The PDK used here is ASAP7 with modified .lib files: the timing, capacitance and power values were changed, while the .lef, .gds and wire RC files are unchanged. All results below are for the modified .lib, and differ from what the original PDK gives.

===== config.mk =====
export PLATFORM = asap7
export DESIGN_NAME = instr_fetch_unit
export DESIGN_NICKNAME = d
export VERILOG_FILES = /design/src/rtl/instr_fetch_unit_pkg.sv /design/src/rtl/instr_fetch_unit_fifo.sv /design/src/rtl/instr_fetch_unit.sv
export SDC_FILE = /design/constraint.sdc
export NUM_CORES = 1
export LEC_CHECK = 0
export BUFFER_PORTS_ARGS = -buffer_cell BUFx2_ASAP7_75t_R
export CAP_MARGIN = 20
export CORE_ASPECT_RATIO = 0.8
export CORE_MARGIN = 0.75
export CORE_UTILIZATION = 52
export CORNER = TC
export DETAILED_ROUTE_END_ITERATION = 12
export GPL_ROUTABILITY_DRIVEN = 0
export GPL_TIMING_DRIVEN = 0
export PLACE_DENSITY = 0.83
export SETUP_SLACK_MARGIN = 5.0
export SLEW_MARGIN = 20
export SYNTH_ARGS = -nofsm -noshare
export SYNTH_HDL_FRONTEND = slang
export SYNTH_SLANG_ARGS = --single-unit
export TC_NLDM_LIB_FILES = /design/modified/asap7sc7p5t_AO_RVT_TT_nldm_211120.lib /design/modified/asap7sc7p5t_INVBUF_RVT_TT_nldm_220122.lib /design/modified/asap7sc7p5t_OA_RVT_TT_nldm_211120.lib /design/modified/asap7sc7p5t_SIMPLE_RVT_TT_nldm_211120.lib /design/modified/asap7sc7p5t_SEQ_RVT_TT_nldm_220123.lib

===== constraint.sdc =====
# times in ps, capacitances in fF
create_clock -name clk -period 630 [get_ports clk]
set_input_delay 63 -clock clk [delete_from_list [all_inputs] [get_ports clk]]
set_output_delay 63 -clock clk [all_outputs]
set_load 1 [all_outputs]

===== src/rtl/instr_fetch_unit_pkg.sv =====
// instr_fetch_unit_pkg: shared defaults and FSM state encoding for the instruction fetch unit
package instr_fetch_unit_pkg;
    localparam int          IFU_DEPTH    = 4;
    localparam logic [31:0] IFU_RESET_PC = 32'h0000_0000;
    typedef enum logic {
        RUN  = 1'b0,
        DROP = 1'b1
    } ifu_state_e;
endpackage


===== src/rtl/instr_fetch_unit_fifo.sv =====
// fetch_fifo: DEPTH-entry prefetch queue; the head is read straight from the storage registers
module fetch_fifo #(
    parameter int WIDTH = 64,
    parameter int DEPTH = 4
) (
    input  logic                   clk,
    input  logic                   rst,
    input  logic                   push_i,
    input  logic [WIDTH-1:0]       data_i,
    input  logic                   pop_i,
    input  logic                   flush_i,
    output logic [$clog2(DEPTH):0] count_o,
    output logic                   valid_o,
    output logic [WIDTH-1:0]       head_o
);
    localparam int AW = $clog2(DEPTH);
    logic [WIDTH-1:0] mem_q [DEPTH];
    logic [AW-1:0]    wr_q, wr_d, rd_q, rd_d;
    logic [AW:0]      cnt_q, cnt_d;
    logic             do_push, do_pop;
    always_comb begin
        do_push = push_i && !flush_i && (cnt_q < (AW+1)'(DEPTH));
        do_pop  = pop_i && (cnt_q != '0);
        wr_d    = flush_i ? '0 : wr_q + AW'(do_push);
        rd_d    = flush_i ? '0 : rd_q + AW'(do_pop);
        cnt_d   = flush_i ? '0 : cnt_q + (AW+1)'(do_push) - (AW+1)'(do_pop);
    end
    always_ff @(posedge clk) begin
        if (rst) begin
            wr_q  <= '0;
            rd_q  <= '0;
            cnt_q <= '0;
            for (int i = 0; i < DEPTH; i++) mem_q[i] <= '0;
        end else begin
            wr_q  <= wr_d;
            rd_q  <= rd_d;
            cnt_q <= cnt_d;
            if (do_push) mem_q[wr_q] <= data_i;
        end
    end
    assign count_o = cnt_q;
    assign valid_o = cnt_q != '0;
    assign head_o  = mem_q[rd_q];
endmodule


===== src/rtl/instr_fetch_unit.sv =====
// instr_fetch_unit: single-outstanding instruction prefetcher with redirect flush and stale-response drop
module instr_fetch_unit
    import instr_fetch_unit_pkg::*;
#(
    parameter int           n        = 32,
    parameter int           DEPTH    = IFU_DEPTH,
    parameter logic [n-1:0] RESET_PC = n'(IFU_RESET_PC)
) (
    input  logic                   clk,
    input  logic                   rst_n,
    output logic                   imem_req,
    output logic [n-1:0]           imem_addr,
    input  logic                   imem_gnt,
    input  logic                   imem_rvalid,
    input  logic [n-1:0]           imem_rdata,
    input  logic                   redirect,
    input  logic [n-1:0]           redirect_pc,
    output logic                   instr_valid,
    output logic [n-1:0]           instr_out,
    output logic [n-1:0]           instr_pc,
    input  logic                   instr_ready,
    output logic [$clog2(DEPTH):0] buf_count
);
    localparam logic [n-1:0] ALIGN = ~n'(3);
    ifu_state_e     state_q, state_d;
    logic [n-1:0]   pc_q, pc_d, req_pc_q, req_pc_d;
    logic           out_q, out_d;
    logic           room, fire, done, push, pop;
    logic [2*n-1:0] head;
    always_comb begin
        // in-flight response counts against free space so a push can never hit a full buffer
        room     = (int'(buf_count) + int'(out_q)) < DEPTH;
        imem_req = !rst_n && (state_q == RUN) && !redirect && (!out_q || imem_rvalid) && room;
        fire     = imem_req && imem_gnt;
        done     = out_q && imem_rvalid;
        push     = done && (state_q == RUN) && !redirect;
        pop      = instr_valid && instr_ready;
        out_d    = fire || (out_q && !done);
        pc_d     = redirect ? (redirect_pc & ALIGN) : fire ? pc_q + n'(4) : pc_q;
        req_pc_d = fire ? pc_q : req_pc_q;
        // DROP only while a stale response is still owed; a same-cycle rvalid already settled it
        state_d  = redirect ? (out_d ? DROP : RUN) : ((state_q == DROP) && done) ? RUN : state_q;
    end
    always_ff @(posedge clk) begin
        if (rst_n) begin
            state_q  <= RUN;
            pc_q     <= RESET_PC;
            req_pc_q <= '0;
            out_q    <= 1'b0;
        end else begin
            state_q  <= state_d;
            pc_q     <= pc_d;
            req_pc_q <= req_pc_d;
            out_q    <= out_d;
        end
    end
    fetch_fifo #(
        .WIDTH(2*n),
        .DEPTH(DEPTH)
    ) u_fifo (
        .clk    (clk),
        .rst    (rst_n),
        .push_i (push),
        .data_i ({req_pc_q, imem_rdata}),
        .pop_i  (pop),
        .flush_i(redirect),
        .count_o(buf_count),
        .valid_o(instr_valid),
        .head_o (head)
    );
    assign imem_addr = pc_q;
    assign instr_pc  = head[2*n-1:n];
    assign instr_out = head[n-1:0];
endmodule


===== asap7_excerpts/config.mk =====
# Some lines of asap7/config.mk
# The design's config.mk overrides what is set with ?=.
export DONT_USE_CELLS          = *x1p*_ASAP7* *xp*_ASAP7*
export DONT_USE_CELLS          += SDF* ICG*
export MIN_ROUTING_LAYER       ?= M2
export MIN_CLK_ROUTING_LAYER   ?= M4
export MAX_ROUTING_LAYER       ?= M7

===== asap7_excerpts/tech.lef =====
# Some lines of asap7/lef/asap7_tech_1x_201209.lef
LAYER M2
  TYPE ROUTING ;
  DIRECTION HORIZONTAL ;
  WIDTH 0.018 ;
  PITCH 0.045 0.036 ;
END M2
LAYER M3
  TYPE ROUTING ;
  DIRECTION VERTICAL ;
  PITCH 0.036 ;
  WIDTH 0.018 ;
END M3
LAYER M4
  TYPE ROUTING ;
  DIRECTION HORIZONTAL ;
  PITCH 0.048 ;
  WIDTH 0.024 ;
END M4
LAYER M5
  TYPE ROUTING ;
  DIRECTION VERTICAL ;
  PITCH 0.048 ;
  WIDTH 0.024 ;
END M5
LAYER M6
  TYPE ROUTING ;
  DIRECTION HORIZONTAL ;
  PITCH 0.064 ;
  WIDTH 0.032 ;
END M6
LAYER M7
  TYPE ROUTING ;
  DIRECTION VERTICAL ;
  PITCH 0.064 ;
  WIDTH 0.032 ;
  TYPE ROUTING ;
  DIRECTION VERTICAL ;
END M7
# Some lines of asap7/lef/asap7sc7p5t_28_R_1x_220121a.lef
SITE asap7sc7p5t
  CLASS CORE ;
  SIZE 0.054 BY 0.270 ;
END asap7sc7p5t

===== asap7_excerpts/setRC.tcl =====
# Some lines of asap7/setRC.tcl
# Resistance in kohm and capacitance in fF, per um of wire. Final timing uses extracted values instead.
set_layer_rc -layer M2 -resistance 4.62311E-02 -capacitance 1.84542E-01
set_layer_rc -layer M3 -resistance 3.63251E-02 -capacitance 1.53955E-01
set_layer_rc -layer M4 -resistance 2.03083E-02 -capacitance 1.89434E-01
set_layer_rc -layer M5 -resistance 1.93005E-02 -capacitance 1.71593E-01
set_layer_rc -layer M6 -resistance 1.18619E-02 -capacitance 1.76146E-01
set_layer_rc -layer M7 -resistance 1.25311E-02 -capacitance 1.47030E-01
set_wire_rc -signal -resistance 3.23151E-02 -capacitance 1.73323E-01
set_wire_rc -clock -resistance 5.13971E-02 -capacitance 1.44549E-01

===== asap7_excerpts/modified/cells.lib =====
/* modified .lib (not the original values) */
/* Excerpt of the modified library that the flow read. It holds, for a selection of cell families,
   the type with the most instances after synthesis of the first run. Some cells of the worst setup
   path after synthesis of the first run are included. Some of that path's arcs have their delay
   table, with only the index points near the path's slews and loads. The other tables are samples,
   cut to their first index points. All files have the units and conditions of the first. Other
   cells, attributes and tables are omitted. */
/* /design/modified/asap7sc7p5t_AO_RVT_TT_nldm_211120.lib (modified) */
library (asap7sc7p5t_AO_RVT_TT_nldm_211120) {
  delay_model : table_lookup;
  capacitive_load_unit (1,ff);
  leakage_power_unit : "1pW";
  time_unit : "1ps";
  voltage_unit : "1V";
  nom_voltage : 0.7;
  lu_table_template (delay_template_7x7_x1) {
    variable_1 : input_net_transition;
    variable_2 : total_output_net_capacitance;
  }
  cell (AO21x1_ASAP7_75t_R) {
    area : 0.08748;
    leakage_power () {
      value : 168.653;
    }
    pin (Y) {
      direction : output;
      function : "(A1 * A2) + (B)";
      timing () {
        related_pin : "A1";
        timing_sense : positive_unate;
        timing_type : combinational;
        cell_rise (delay_template_7x7_x1) {
          index_1 ("5, 10, 20");
          index_2 ("0.72, 1.44");
          values ( \
            "14.4725, 17.3131", \
            "15.4342, 18.2734", \
            "17.2006, 20.0428" \
          );
        }
      }
    }
    pin (A1) {
      direction : input;
      capacitance : 0.494862;
    }
    pin (A2) {
      direction : input;
      capacitance : 0.507318;
    }
    pin (B) {
      direction : input;
      capacitance : 0.507956;
    }
  }
}
/* /design/modified/asap7sc7p5t_INVBUF_RVT_TT_nldm_220122.lib (modified) */
library (asap7sc7p5t_INVBUF_RVT_TT_nldm_211120) {
  lu_table_template (delay_template_7x7_x1) {
    variable_1 : input_net_transition;
    variable_2 : total_output_net_capacitance;
  }
  power_lut_template (power_template_7x7_x1) {
    variable_1 : input_transition_time;
    variable_2 : total_output_net_capacitance;
  }
  cell (BUFx2_ASAP7_75t_R) {
    area : 0.0729;
    leakage_power () {
      value : 234.653;
    }
    pin (Y) {
      direction : output;
      function : "A";
      timing () {
        related_pin : "A";
        timing_sense : positive_unate;
        timing_type : combinational;
        cell_fall (delay_template_7x7_x1) {
          index_1 ("5, 10, 20, 40");
          index_2 ("1.44, 2.88, 5.76, 11.52, 23.04");
          values ( \
            "17.9149, 20.8722, 25.9771, 35.3649, 53.6349", \
            "19.5497, 22.528, 27.6335, 37.0218, 55.3252", \
            "23.1193, 26.0145, 31.055, 40.5423, 58.8367", \
            "29.3632, 32.419, 37.5445, 46.9707, 65.1837" \
          );
        }
      }
      internal_power () {
        related_pin : "A";
        rise_power (power_template_7x7_x1) {
          index_1 ("5, 10, 20");
          index_2 ("1.44, 2.88");
          values ( \
            "0.166841, 0.17482", \
            "0.163342, 0.170658", \
            "0.156059, 0.160729" \
          );
        }
      }
    }
    pin (A) {
      direction : input;
      capacitance : 0.448794;
    }
  }
  cell (INVx1_ASAP7_75t_R) {
    area : 0.04374;
    leakage_power () {
      value : 116.642;
    }
    pin (Y) {
      direction : output;
      function : "!A";
      timing () {
        related_pin : "A";
        timing_sense : negative_unate;
        timing_type : combinational;
        cell_fall (delay_template_7x7_x1) {
          index_1 ("20, 40, 80");
          index_2 ("0.72, 1.44, 2.88");
          values ( \
            "10.1061, 13.3743, 18.4017", \
            "13.269, 17.8226, 24.5832", \
            "17.3575, 23.7179, 33.1966" \
          );
        }
      }
    }
    pin (A) {
      direction : input;
      capacitance : 0.51454;
    }
  }
}
/* /design/modified/asap7sc7p5t_OA_RVT_TT_nldm_211120.lib (modified) */
library (asap7sc7p5t_OA_RVT_TT_nldm_211120) {
  lu_table_template (delay_template_7x7_x1) {
    variable_1 : input_net_transition;
    variable_2 : total_output_net_capacitance;
  }
  power_lut_template (power_template_7x7_x1) {
    variable_1 : input_transition_time;
    variable_2 : total_output_net_capacitance;
  }
  cell (OAI21x1_ASAP7_75t_R) {
    area : 0.11664;
    leakage_power () {
      value : 289.976;
    }
    pin (Y) {
      direction : output;
      function : "(!A1 * !A2) + (!B)";
      timing () {
        related_pin : "A2";
        timing_sense : negative_unate;
        timing_type : combinational;
        cell_rise (delay_template_7x7_x1) {
          index_1 ("20, 40");
          index_2 ("0.72, 1.44");
          values ( \
            "11.7514, 14.2832", \
            "14.7498, 17.7719" \
          );
        }
      }
      internal_power () {
        related_pin : "B";
        when : "(!A1 * A2)";
        rise_power (power_template_7x7_x1) {
          index_1 ("5, 10, 20");
          index_2 ("0.72, 1.44, 2.88");
          values ( \
            "0.190409, 0.192454, 0.19574", \
            "0.184863, 0.188567, 0.189913", \
            "0.182452, 0.183535, 0.187805" \
          );
        }
      }
    }
    pin (A1) {
      direction : input;
      capacitance : 0.912168;
    }
    pin (A2) {
      direction : input;
      capacitance : 0.781048;
    }
    pin (B) {
      direction : input;
      capacitance : 1.02557;
    }
  }
}
/* /design/modified/asap7sc7p5t_SIMPLE_RVT_TT_nldm_211120.lib (modified) */
library (asap7sc7p5t_SIMPLE_RVT_TT_nldm_211120) {
  lu_table_template (delay_template_7x7_x1) {
    variable_1 : input_net_transition;
    variable_2 : total_output_net_capacitance;
  }
  cell (AND3x1_ASAP7_75t_R) {
    area : 0.08748;
    leakage_power () {
      value : 259.961;
    }
    pin (Y) {
      direction : output;
      function : "(A * B * C)";
      timing () {
        related_pin : "A";
        timing_sense : positive_unate;
        timing_type : combinational;
        cell_rise (delay_template_7x7_x1) {
          index_1 ("5, 10");
          index_2 ("0.72, 1.44");
          values ( \
            "26.0648, 30.5659", \
            "27.6068, 32.1642" \
          );
        }
      }
    }
    pin (A) {
      direction : input;
      capacitance : 0.642833;
    }
    pin (B) {
      direction : input;
      capacitance : 0.602786;
    }
    pin (C) {
      direction : input;
      capacitance : 0.601996;
    }
  }
  cell (FAx1_ASAP7_75t_R) {
    area : 0.20412;
    leakage_power () {
      value : 449.841;
    }
    pin (CON) {
      direction : output;
      function : "(!A * !B) + (!A * !CI) + (!B * !CI)";
      timing () {
        related_pin : "A";
        timing_sense : negative_unate;
        timing_type : combinational;
        cell_rise (delay_template_7x7_x1) {
          index_1 ("5, 10");
          index_2 ("0.72, 1.44, 2.88");
          values ( \
            "18.0692, 23.3698, 33.9129", \
            "19.5744, 24.9255, 35.4557" \
          );
        }
      }
    }
    pin (SN) {
      direction : output;
      function : "(A * B * !CI) + (A * !B * CI) + (!A * B * CI) + (!A * !B * !CI)";
    }
    pin (A) {
      direction : input;
      capacitance : 1.82696;
    }
    pin (B) {
      direction : input;
      capacitance : 1.99671;
    }
    pin (CI) {
      direction : input;
      capacitance : 1.49446;
    }
  }
  cell (NAND2x1_ASAP7_75t_R) {
    area : 0.08748;
    leakage_power () {
      value : 212.579;
    }
    pin (Y) {
      direction : output;
      function : "(!A) + (!B)";
      timing () {
        related_pin : "A";
        timing_sense : negative_unate;
        timing_type : combinational;
        cell_rise (delay_template_7x7_x1) {
          index_1 ("5, 10");
          index_2 ("0.72, 1.44");
          values ( \
            "11.1035, 14.2752", \
            "12.939, 16.2148" \
          );
        }
      }
    }
    pin (A) {
      direction : input;
      capacitance : 0.821852;
    }
    pin (B) {
      direction : input;
      capacitance : 0.821975;
    }
  }
  cell (NOR2x1_ASAP7_75t_R) {
    area : 0.08748;
    leakage_power () {
      value : 123.094;
    }
    pin (Y) {
      direction : output;
      function : "(!A * !B)";
      timing () {
        related_pin : "A";
        timing_sense : negative_unate;
        timing_type : combinational;
        cell_rise (delay_template_7x7_x1) {
          index_1 ("5, 10");
          index_2 ("0.72, 1.44");
          values ( \
            "5.88756, 7.66735", \
            "6.84139, 8.63524" \
          );
        }
      }
    }
    pin (A) {
      direction : input;
      capacitance : 1.17159;
    }
    pin (B) {
      direction : input;
      capacitance : 1.1901;
    }
  }
  cell (OR3x1_ASAP7_75t_R) {
    area : 0.08748;
    leakage_power () {
      value : 242.027;
    }
    pin (Y) {
      direction : output;
      function : "(A) + (B) + (C)";
    }
    pin (A) {
      direction : input;
      capacitance : 0.526443;
    }
    pin (B) {
      direction : input;
      capacitance : 0.492225;
    }
    pin (C) {
      direction : input;
      capacitance : 0.49248;
    }
  }
  cell (OR4x1_ASAP7_75t_R) {
    area : 0.10206;
    pin (Y) {
      direction : output;
      function : "(A) + (B) + (C) + (D)";
      timing () {
        related_pin : "D";
        timing_sense : positive_unate;
        timing_type : combinational;
        cell_fall (delay_template_7x7_x1) {
          index_1 ("20, 40, 80");
          index_2 ("0.72, 1.44");
          values ( \
            "39.9445, 44.0644", \
            "43.3908, 47.4987", \
            "48.3368, 52.573" \
          );
        }
      }
    }
    pin (A) {
      direction : input;
      capacitance : 0.530596;
    }
    pin (B) {
      direction : input;
      capacitance : 0.491151;
    }
    pin (C) {
      direction : input;
      capacitance : 0.487522;
    }
    pin (D) {
      direction : input;
      capacitance : 0.504836;
    }
  }
  cell (TIELOx1_ASAP7_75t_R) {
    area : 0.04374;
    leakage_power () {
      value : 2.79795;
    }
    pin (L) {
      direction : output;
      function : "0";
    }
  }
  cell (XNOR2x2_ASAP7_75t_R) {
    area : 0.16038;
    leakage_power () {
      value : 562.958;
    }
    pin (Y) {
      direction : output;
      function : "(A * B) + (!A * !B)";
      timing () {
        related_pin : "A";
        timing_sense : positive_unate;
        timing_type : combinational;
        when : "B";
        cell_rise (delay_template_7x7_x1) {
          index_1 ("5, 10");
          index_2 ("1.44, 2.88");
          values ( \
            "13.8533, 16.1913", \
            "14.5838, 16.9214" \
          );
        }
      }
    }
    pin (A) {
      direction : input;
      capacitance : 1.10883;
    }
    pin (B) {
      direction : input;
      capacitance : 1.072;
    }
  }
}
/* /design/modified/asap7sc7p5t_SEQ_RVT_TT_nldm_220123.lib (modified) */
library (asap7sc7p5t_SEQ_RVT_TT_nldm_220123) {
  lu_table_template (delay_template_7x7) {
    variable_1 : input_net_transition;
    variable_2 : total_output_net_capacitance;
  }
  power_lut_template (passive_power_template_7x1) {
    variable_1 : input_transition_time;
  }
  cell (DFFHQNx1_ASAP7_75t_R) {
    area : 0.2916;
    leakage_power () {
      value : 528.395;
    }
    pin (QN) {
      direction : output;
      function : "IQN";
      timing () {
        related_pin : "CLK";
        timing_sense : non_unate;
        timing_type : rising_edge;
        cell_rise (delay_template_7x7) {
          index_1 ("5, 10, 20");
          index_2 ("0.72, 1.44, 2.88");
          values ( \
            "36.1019, 39.854, 45.9651", \
            "37.4307, 41.1871, 47.2994", \
            "39.9396, 43.697, 49.8087" \
          );
        }
      }
    }
    pin (CLK) {
      direction : input;
      capacitance : 0.408273;
      internal_power () {
        when : "(!D * !QN)";
        fall_power (passive_power_template_7x1) {
          index_1 ("5, 10, 20");
          values ( \
            "0.447593, 0.444916, 0.440315" \
          );
        }
      }
    }
    pin (D) {
      direction : input;
      capacitance : 0.480587;
    }
    ff (IQN,IQNN) {
      clocked_on : "CLK";
      next_state : "!D";
    }
  }
}

Results with the modified .lib:
# --- Cells and area after synthesis of the first run, for the excerpt's cell types ---
synth_cells_by_type:
  columns: ["cell", "n", "area_um2"]
  rows:
  - ["DFFHQNx1", 317, 92.437]
  - ["BUFx2", 202, 14.726]
  - ["INVx1", 181, 7.917]
  - ["AO21x1", 165, 14.434]
  - ["OAI21x1", 158, 18.429]
  - ["OR3x1", 123, 10.760]
  - ["NAND2x1", 83, 7.261]
  - ["NOR2x1", 83, 7.261]
  - ["AND3x1", 27, 2.362]
  - ["OR4x1", 11, 1.123]
  - ["XNOR2x2", 5, 0.802]
  - ["FAx1", 1, 0.204]
  - ["TIELOx1", 1, 0.044]
  - ["types not in the excerpt (24)", 380, 43.959]
  - ["all cells", 1737, 221.718]

# --- Cell delays on the worst setup path before layout of the first run ---
# No wires, ideal clock.
synth_path_start:
  kind: "input to register"
  input_arrival_ps: 63.0
synth_path_arcs:
  columns: ["cell", "arc", "edges", "in_slew_ps", "output_load_fF", "cell_delay_ps", "t_out_ps"]
  rows:
  - ["BUFx2", "A -> Y", "rise -> rise", 0.0, 4.31, 21.1, 84.1]
  - ["INVx1", "A -> Y", "rise -> fall", 22.1, 0.91, 11.3, 95.4]
  - ["OR4x1", "B -> Y", "fall -> fall", 11.9, 4.07, 51.5, 146.9]
  - ["OR4x1", "D -> Y", "fall -> fall", 36.7, 0.45, 41.3, 188.2]
  - ["BUFx2", "A -> Y", "fall -> fall", 12.4, 1.80, 21.1, 209.3]
  - ["BUFx2", "A -> Y", "fall -> fall", 10.5, 6.79, 29.5, 238.8]
  - ["BUFx2", "A -> Y", "fall -> fall", 26.2, 7.81, 36.4, 275.2]
  - ["OAI21x1", "A2 -> Y", "fall -> rise", 29.6, 0.48, 12.3, 287.5]
synth_path_end:
  t_arrival_ps: 287.5
  required_ps: 614.0
  slack_ps: 326.6

Results with the modified .lib:
==> run summary, run 1 <==
Number of standard cells in the layout, taps in and fillers out: 2070. The startpoint identified for the worst hold timing path is imem_rdata[0]. After detailed routing, the number of remaining DRC violations is 0.

For the highest attainable clock frequency, the log shows 2630 MHz. The number of sinks on the clock net is 317. The min-delay analysis places its worst path in the category input pin to flop.

The worst-case reg-to-reg path depth was 7. The via-per-instance ratio works out to 8.19. In this run, synthesis produced a sequential element count of 317.

Cell type of the slowest stage on the worst timing path: BUFx2_ASAP7_75t_R. The number of top-level pins came out at 171. The tools report the capturing point of the worst reg2reg path as u_fifo.mem_q[1][52]$_SDFFCE_PN0P_. The logs give 250 ps for the final worst slack and 7.23 ps for the clock skew.

Setup violations remaining at the end of the flow were counted as 0. For the number of levels in the clock H-tree, the log shows 1. Startpoint of the most critical register-to-register path: u_fifo.count_o[2]$_SDFF_PP0_.

Counting along the longest clock path gives a buffer depth of 3. The clock period could shrink to 380 ps. The run gives 1890 um as the M2 wire length. The worst hold path passes through 2 cells. The detail route stage leaves a number of antenna-violating nets equal to 0. The die height is 20.0 um, and the antenna cell count is 0. Measured against its own limit, the worst slew margin works out to 75.1%. The tools report the number of failing hold endpoints at the final stage as 0. Synthesis instantiated 37 different standard cells from the library. A synthesized cell averages 0.128 um2. For this run, the leading register cell type out of synthesis is DFFHQNx1_ASAP7_75t_R.

The run finished with clean final reports. The category of the most critical setup path is flop to output port. Input and output buffers added on the ports amount to 162. Wire segments on M3 add up to 2480 um in the final route.

The run gives 0 as the number of pins exceeding their max-slew limit in the final report. Of all flip-flops after synthesis, the portion carrying an async set or reset was 0%. Entering global routing, the biggest net connects 24 pins. Sequential element share of the synthesized area: 41.7%. In this run, CTS created clock tree buffers numbering 19.

The cell that appears most often on the critical path is BUFx2_ASAP7_75t_R. The final layout contains 1994 nets. The total overflow left after global routing is 0. The post-synthesis instance area was 222 um2.

The floorplan step defined a die boundary enclosing 491 um2. Detailed routing inserted a total of 16962 vias. The tools report the library cell used as clock root buffer as BUFx8_ASAP7_75t_R. The worst register-to-register path has a setup slack of 309 ps. Setup repair after global routing left no endpoint under its margin. TritonCTS built the clock tree.

On the worst path, the slowest cell contributes a delay of 45 ps. For the clock latency at the later pin of the worst-skew pair, the log shows 82 ps. The initial core utilization is 52.4%, and the cell area reported after detailed placement is 238 um2. The number of max-cap violations was 0; the wire length of the first global-routing pass was 8050 um. The area overhead of the layout relative to synthesis came out at 10.9%. Across the VDD grid, the largest voltage drop is 2.20 mV.

The number of setup buffers added after CTS came out at 0. STA classifies the critical path endpoint as an output port. Number of global-route vias before repair: 14989. The aggregate negative setup slack is 0 ps, and the post-detailed-route wirelength per cell is 2.56 um. The worst setup path is launched from a flop. The cell count after synthesis came out at 1737. The final worst hold slack is 5.39 ps. The post-route fraction of the period consumed by the critical path came out at 60.3%. Summing all non-filler instances in the final layout gives an area of 246 um2. The number of hold buffers added after CTS was 0. The number of gates resized after CTS was 0.

In this run, placement finished with an instance count of 2038. The clock-pin slew on the worst setup and hold paths is 17 ps. Power per standard cell area: 4030 nW/um2. The logs give 3890 um for the placed wire-length estimate and 800 um for the length of routed M4 wiring. The tools report the post-layout utilization of the core as 58.1%. The required time of the worst setup path is 567 ps, and the width of the die is 24.6 um. The count of standard-cell rows is 68. For the pin with the worst max-slew slack, the measured transition is 79.8 ps. The critical path goes through BUFx2, BUFx2, BUFx2, NAND2x1, OA211x2, AO21x1, BUFx2. The number of DRC markers after the initial detailed-route iteration is 362. The logs give 4 for the first-pass detailed-route iteration total and 0.991 mW for the overall power consumption.

The tools report the capture endpoint of the worst hold path as u_fifo.mem_q[3][0]$_DFFE_PP_. The share of cells above drive strength 1 was 34.3%; the worst setup timing slack at the placement stage was 273 ps. The area of the core is 423 um2, and the data arrival time of the critical path is 317 ps.

The leakage power summed over all cells was 508 nW. For the total length of routed wires, the log shows 5290 um. The logs give 1 for the number of warnings reported in the yosys synthesis log and 2043 for the number of filler cells placed in the layout. Of all nets on the critical path, the largest fanout is 10. Across every metal layer, demand over resource in global routing totals 12.6%.
-- logic make-up (layout without fill, tap and decap cells) --
group	after synthesis	count (layout)	synth area share, %
DFF	317	317	41.7
other	1	4	0.0197
and+or+nand+nor	372	372	15.1
AOI/OAI and AO/OA	648	648	32.0
adders and majority gates	2	2	0.151
buffers and inverters	391	585	10.6
xor gates and xnor gates	6	6	0.441
-- worst max-delay path by stage --
stage	from	endpoint	cells after the start
after floorplan	imem_rvalid	u_fifo.mem_q[1][36]$_SDFFCE_PN0P_	8
after global placement	redirect	u_fifo.mem_q[2][48]$_SDFFCE_PN0P_	8
after detailed placement	redirect	u_fifo.mem_q[2][48]$_SDFFCE_PN0P_	8
after CTS	u_fifo.rd_q[1]$_SDFF_PP0_	instr_pc[10]	7
after global routing	u_fifo.rd_q[1]$_SDFF_PP0_	instr_pc[13]	7
final	u_fifo.rd_q[1]$_SDFF_PP0_	instr_pc[10]	7
-- area by class of cell --
class                   count  area (um2)  share of cell area, %
inverters                 183        8.03                   3.27
flip-flops and latches    317        92.4                   37.6
clock inverters             4       0.569                  0.231
clock buffers              28        7.65                   3.11
multi-input cells        1028         106                   43.0
well taps                 136        3.97                   1.61
plain buffers             208        15.5                   6.30
repair buffers            162        11.8                   4.80
tie cells                   4       0.175                 0.0712
-- cells in the final DEF (no fill, tap or decap), types with 27 or more instances in the layout --
cell type,n
OA21x2_ASAP7_75t_R,127
BUFx2_ASAP7_75t_R,365
INVx1_ASAP7_75t_R,181
AND3x1_ASAP7_75t_R,27
NAND2x1_ASAP7_75t_R,83
DFFHQNx1_ASAP7_75t_R,317
AO21x1_ASAP7_75t_R,165
OAI21x1_ASAP7_75t_R,158
OR3x1_ASAP7_75t_R,123
AO22x1_ASAP7_75t_R,47
NOR2x1_ASAP7_75t_R,83
OA211x2_ASAP7_75t_R,99
-- metal layers --
layer	vias to the layer above	track usage, %	part of all wire, %
M1	6272	-	-
M2	9079	31.3	36
M3	1452	24.9	47
M4	159	3.19	15
M5	0	1.78	2.2
M6	0	0	0
M7	-	0	0
-- worst max-delay path, delay by kind of cell (launching register included) --
| kind | cells | cell delay [ps] |
|---|---|---|
| compound gates | 2 | 51 |
| simple gates | 1 | 14 |
| flops | 1 | 38 |
| buf+inv | 4 | 127 |
-- state kept, by name, summed over array words and instances, names as in the netlist --
signal	count
u_fifo.mem_q	248
imem_addr	30
req_pc_q	30
u_fifo.count_o	3
u_fifo.rd_q	2
u_fifo.wr_q	2
out_q	1
state_q	1
-- power breakdown --
group	internal, mW	switching [mW]	total (mW)	leakage [nW]
Clock	0.248	0.189	0.438	21.6
Sequential	0.475	0.00601	0.481	160
Combinational	0.0286	0.0439	0.0728	326
-- cell usage after synthesis (all sizes together), types with 4 or more instances --
master / count / area [um2]
AND2: 11 / 0.962
AND3: 27 / 2.36
AND4: 4 / 0.408
AND5: 5 / 0.583
AO21: 165 / 14.4
AO22: 47 / 6.17
AO32: 14 / 1.63
AOI21: 9 / 1.05
BUF: 208 / 15.5
DFFHQN: 317 / 92.4
INV: 183 / 8.03
NAND2: 83 / 7.26
NOR2: 83 / 7.26
OA21: 127 / 13.0
OA211: 99 / 11.5
OA31: 4 / 0.875
OAI21: 158 / 18.4
OAI22: 19 / 2.77
OR2: 12 / 1.11
OR3: 123 / 10.8
OR4: 11 / 1.12
OR5: 9 / 1.05
XNOR2: 6 / 0.977
Note: power is estimated with default switching activity, not from simulation.
==> inputs of run 2 (changes only) <==
Clock period 630 ps to 380 ps, I/O delays scaled along.
Results with the modified .lib:
==> run summary, run 2 (synthesis results as in run 1) <==
The flow ran to the end, and the final reports show no timing, DRC or antenna violations. After floorplanning, the core was sized to cover 423 um2. The register with the most flip-flops in the layout has 248 of them. Based on the critical path, the design can be clocked at up to 2820 MHz. The final route contains 17427 vias. In this run the worst hold path is classified as input pin to flop. The post-layout utilization of the core is 59.7%, and the leakage power summed over all cells is 519 nW. The tools report the die area as 491 um2. Dividing the detail-routed wire length by the instance count gives 2.50 um. The run gives 0 as the antenna cell count. Clock tree synthesis selected as its root buffer the cell BUFx8_ASAP7_75t_R.

The wire length of the first global-routing pass is 8210 um, and the post-route fraction of the period consumed by the critical path is 93.4%. The die height is 20.0 um. The number of top-level pins was 171; the number of setup buffers added after CTS was 0. In this run the worst path has a maximum fanout of 10.

In this run, CTS created clock tree buffers numbering 19. The top cell types in the final layout, fill and taps aside, are BUFx2_ASAP7_75t_R (458), DFFHQNx1_ASAP7_75t_R (317), INVx1_ASAP7_75t_R (181), AO21x1_ASAP7_75t_R (165), OAI21x1_ASAP7_75t_R (158). Number of global-route vias before repair: 15438.

The tools report the final instance area as 253 um2. The number of nets in the finished design came out at 2087. Total length of routed wires: 5400 um.

Summed over all layers, the global routing overflow is 0. The library cell used most frequently in the layout, excluding fill and tap cells, is BUFx2_ASAP7_75t_R. The die is 24.6 um wide.

The tools report the DRC violations left as 0. The share of cells above drive strength 1 was 37.3%; the maximum buffer depth of the clock tree was 3. The final worst hold slack is 2.34 ps, and the number of filler cells placed in the layout is 2014.

At the later pin of the worst-skew pair, clock insertion delay measures 82 ps. The tools report the number of max-cap violations as 0. Input and output buffers added on the ports amount to 162. Setup repair after global routing left no endpoint under its margin. The clock-pin slew on the worst setup and hold paths came out at 16 ps. The run gives 0 ps as the aggregate negative setup slack.

The number of sinks on the clock net was 317; the shortest clock period the worst path allows after layout was 355 ps. Power spread over the standard cell area amounts to 6570 nW/um2. After detailed placement, the total cell area comes to 238 um2. Number of pins exceeding their max-slew limit in the final report: 0. The clock arrives with 7.86 ps of skew. The maximum number of pins on one net before global-route repair was 24. The register with the most flip-flops is u_fifo.mem_q. Compared with the post-synthesis result, the final layout area differs by 13.9%.

The count of nets left with antenna violations once routing finished came out at 0. The number of levels in the clock H-tree came out at 1. At the pin with the least slew margin, the transition time is 78.5 ps. Global routing used 12.8% of the available tracks. The count of hold buffers inserted by post-cts repair is 92. The first-pass detailed-route iteration total is 6, and the worst slew margin relative to its limit is 75.5%. TritonCTS built the clock tree.

Across the VDD grid, the largest voltage drop is 3.67 mV. For the data arrival time of the critical path, the log shows 317 ps. STA classifies the critical path endpoint as an output port. For this configuration, the core starts out at a cell density of 52.4%. By startpoint and endpoint, the worst setup path is classified as flop to output port. The run gives 3890 um as the placed wire-length estimate.

Gates resized during post-CTS repair numbered 0. After detailed routing, the number of vias per cell comes to 8.06. The final setup violation count was 0. The first routing iteration left 340 violations.

STA classifies the critical path startpoint as a flop. The floorplan has 68 rows. The logs give 0 for the number of failing hold endpoints at the final stage and 342 ps for the required time of the worst setup path.
run 2: cell count changes in the layout (fill, tap and decap cells not counted):
cell	change
BUFx2_ASAP7_75t_R	+93
run 2: layout make-up:
class,instances,area (um2),share of cell area (%)
multi-input combinational,1028,106,41.8
sequential,317,92.4,36.6
timing repair buffer,255,18.6,7.36
buffer,208,15.5,6.13
inverter,183,8.03,3.18
clock buffer,28,7.65,3.03
tap,136,3.97,1.57
clock inverter,4,0.569,0.225
tie,4,0.175,0.0693
run 2: critical path, stage by stage, from the launching register on:
cell and delay [ps]:
DFFHQNx1_ASAP7_75t_R 38, BUFx2_ASAP7_75t_R 25, BUFx2_ASAP7_75t_R 37, BUFx2_ASAP7_75t_R 45
NAND2x1_ASAP7_75t_R 14, OA211x2_ASAP7_75t_R 29, AO21x1_ASAP7_75t_R 22, BUFx2_ASAP7_75t_R 21
run 2: final timing paths:
path | start | to | slack [ps] | cells after the start
hold reg to reg | u_fifo.mem_q[3][34]$_DFFE_PP_ | u_fifo.mem_q[3][34]$_DFFE_PP_ | 38 | 1
setup / recovery | u_fifo.rd_q[1]$_SDFF_PP0_ | instr_pc[10] | 25 | 7
hold / removal | imem_rdata[11] | u_fifo.mem_q[1][11]$_SDFFCE_PN0P_ | 2 | 3
setup reg to reg | u_fifo.count_o[2]$_SDFF_PP0_ | u_fifo.mem_q[1][54]$_SDFFCE_PN0P_ | 59 | 7
run 2: power by group:
group / internal, mW / leakage, nW / switching (mW)
Combinational: 0.0591 / 337 / 0.0767
Clock: 0.412 / 21.6 / 0.315
Sequential: 0.787 / 160 / 0.00998
Total: 1.26 / 519 / 0.402
run 2: stage by stage:
stage	cells	setup WS (ps)	total power [mW]
floorplan	1740	89.2	0.897
global placement	2038	49.9	0.938
detailed placement	2038	47.9	0.939
CTS	2162	26.0	1.66
global route	2163	18.1	1.69
finish	2163	25.1	1.66
run 2: layer usage:
metal / routed length [um] / part of all wire (%) / track usage, %
M7: 0 / 0 / 0
M6: 0 / 0 / 0
M5: 129 / 2.4 / 1.85
M4: 782 / 14 / 3.15
M3: 2540 / 47 / 25.6
M2: 1940 / 36 / 31.6
==> inputs of run 3 (changes only) <==
Settings changed: PLACE_DENSITY 0.83 to default, PLACE_DENSITY_LB_ADDON from default to 0.1, TNS_END_PERCENT from default to 5.
Results with the modified .lib:
==> run summary, run 3 (synthesis results as in run 1) <==
The run finished with clean final reports. The root buffer cell chosen for the clock tree is BUFx8_ASAP7_75t_R. The logs give 517 nW for the leakage power summed over all cells and 0 for the number of failing hold endpoints at the final stage.

Number of I/O port buffers: 162. In this run the worst setup path begins at u_fifo.rd_q[0]$_SDFF_PP0_. The count of standard-cell rows was 68; the via-per-instance ratio was 7.96. The number of buffers created by CTS was 19; the number of global-route vias before repair was 15268. The number of sinks on the clock net is 317, and the placed wire-length estimate is 4030 um. The tools report the startpoint of the most critical register-to-register path as u_fifo.count_o[2]$_SDFF_PP0_.

The final setup violation count is 0, and the initial core utilization is 52.4%. The worst-margin pin slew is 97.0 ps, and the width of the die is 24.6 um. Area of the core: 423 um2.

The maximum number of pins on one net before global-route repair came out at 24. The register with the most flip-flops is u_fifo.mem_q. Final instance area: 252 um2.

Across every metal layer, demand over resource in global routing totals 13.3%. For the final database, setup skew stands at 7.05 ps. The final critical path takes up 95.4% of the cycle.

The detailed router finished its first iteration with 365 violations. Leaving out fill and tap cells, the most frequent cell in the layout is BUFx2_ASAP7_75t_R. The routed layout has 17210 vias. The highest attainable clock frequency was 2760 MHz; the die area was 491 um2.

STA puts the critical path data required time at 342 ps. The wire length of the first global-routing pass was 8370 um. The worst setup path is launched from a flop.

The final layout contains 2085 nets. The die height came out at 20.0 um. Summed over all layers, the global routing overflow is 0. Summing all flip-flop and latch instances after layout gives 92.4 um2. The number of top-level pins was 171. The number of levels in the clock H-tree came out at 1. In the layout the commonest cells are BUFx2_ASAP7_75t_R (457), DFFHQNx1_ASAP7_75t_R (317), INVx1_ASAP7_75t_R (181), AO21x1_ASAP7_75t_R (165), OAI21x1_ASAP7_75t_R (158).

Adding up every negative setup slack in the final design gives 0 ps. For the final antenna-violating net count, the log shows 0. Of all nets on the critical path, the largest fanout is 10. STA classifies the critical path endpoint as an output port. Setup repair after global routing left no endpoint under its margin. Fill cells in the final layout number 2338.

The area occupied by multi-input gates is 106 um2. The maximum buffer depth of the clock tree came out at 3. Once placement finished, the instance area stood at 238 um2. Clock-pin slew was measured on the worst setup and hold paths at 15 ps. The register with the most flip-flops in the layout has 248 of them.

The tools report the antenna cell count as 0. Across the run, the number of max-cap violations was 0. Dividing total power by cell area gives a power density of 6470 nW/um2. For the finished layout, the period the worst path requires is 363 ps.

The final layout contains routed wiring with a total length of 5580 um. The min-delay analysis places its worst path in the category input pin to flop. TritonCTS built the clock tree.

After clock tree synthesis, the setup repair step added 0 buffers. The clock latency at the later pin of the worst-skew pair is 82 ps, and the share of cells above drive strength 1 is 37.3%. VDD sags by at most 2.91 mV. By startpoint and endpoint, the worst setup path is classified as flop to output port. The post-detailed-route wirelength per cell is 2.58 um.

The hold path startpoint is redirect_pc[25]. STA puts the critical path data arrival time at 325 ps. Measured against its own limit, the worst slew margin works out to 69.7%. The number of pins exceeding their max-slew limit in the final report was 0. The overall power consumption is 1.63 mW. The first-pass detailed-route iteration total came out at 4. Relative to the synthesized area, the layout overhead comes to 13.6%.

The post-layout utilization of the core was 59.5%; the DRC violations left was 0.
## run 3: repair_timing
action                     4_1_cts  5_1_grt
hold endpoints to repair       151        0
hold buffers                    91        0
resized for setup                0        0
setup endpoints to repair        0        0
## run 3: worst paths after layout
| check | slack (ps) | endpoint | cells after the start |
|---|---|---|---|
| worst min-delay path | 5 | imem_addr[25]$_SDFFE_PP0P_ | 3 |
| worst max-delay path | 17 | instr_out[31] | 6 |
| worst max register to register | 58 | u_fifo.mem_q[0][6]$_SDFFCE_PN0P_ | 6 |
| worst min register to register | 38 | u_fifo.mem_q[3][63]$_DFFE_PP_ | 1 |
## run 3: per-stage QoR
| step | hold WS (ps) | worst slack [ps] | std cells |
|---|---|---|---|
| floorplan | 36.8 | 89.2 | 1740 |
| global placement | 37.8 | 46.8 | 2038 |
| detailed placement | 38.3 | 43.7 | 2038 |
| CTS | 2.65 | 20.2 | 2162 |
| global route | 0.671 | 8.28 | 2162 |
| finish | 5.47 | 17.3 | 2162 |
## run 3: critical path, cell delays in order (launching register included)
cell and delay (ps):
DFFHQNx1_ASAP7_75t_R 37, BUFx2_ASAP7_75t_R 35, INVx1_ASAP7_75t_R 43, BUFx2_ASAP7_75t_R 44
OA211x2_ASAP7_75t_R 37, AO21x1_ASAP7_75t_R 23, BUFx2_ASAP7_75t_R 21
## run 3: area by class of cell
| type | instances | area share [%] |
|---|---|---|
| Inverter | 183 | 3.19 |
| Tie cell | 4 | 0.0695 |
| Multi-Input combinational cell | 1028 | 42.0 |
| Tap cell | 136 | 1.57 |
| Sequential cell | 317 | 36.7 |
| Buffer | 208 | 6.15 |
| Clock inverter | 4 | 0.139 |
| Timing Repair Buffer | 253 | 7.32 |
| Clock buffer | 29 | 2.87 |
## run 3: routing by layer
| layer | GRT usage, % | wire [um] | vias up |
|---|---|---|---|
| M3 | 24.6 | 2460 | 1178 |
| M1 | - | - | 6455 |
| M5 | 1.92 | 122 | 0 |
| M4 | 2.99 | 651 | 149 |
| M7 | 0 | 0 | - |
| M6 | 0 | 0 | 0 |
| M2 | 35.4 | 2350 | 9428 |
## run 3: report_power, final
part	switching [mW]	total (mW)	internal (mW)
clock network	0.314	0.695	0.381
logic	0.0775	0.137	0.0588
registers	0.0101	0.797	0.787
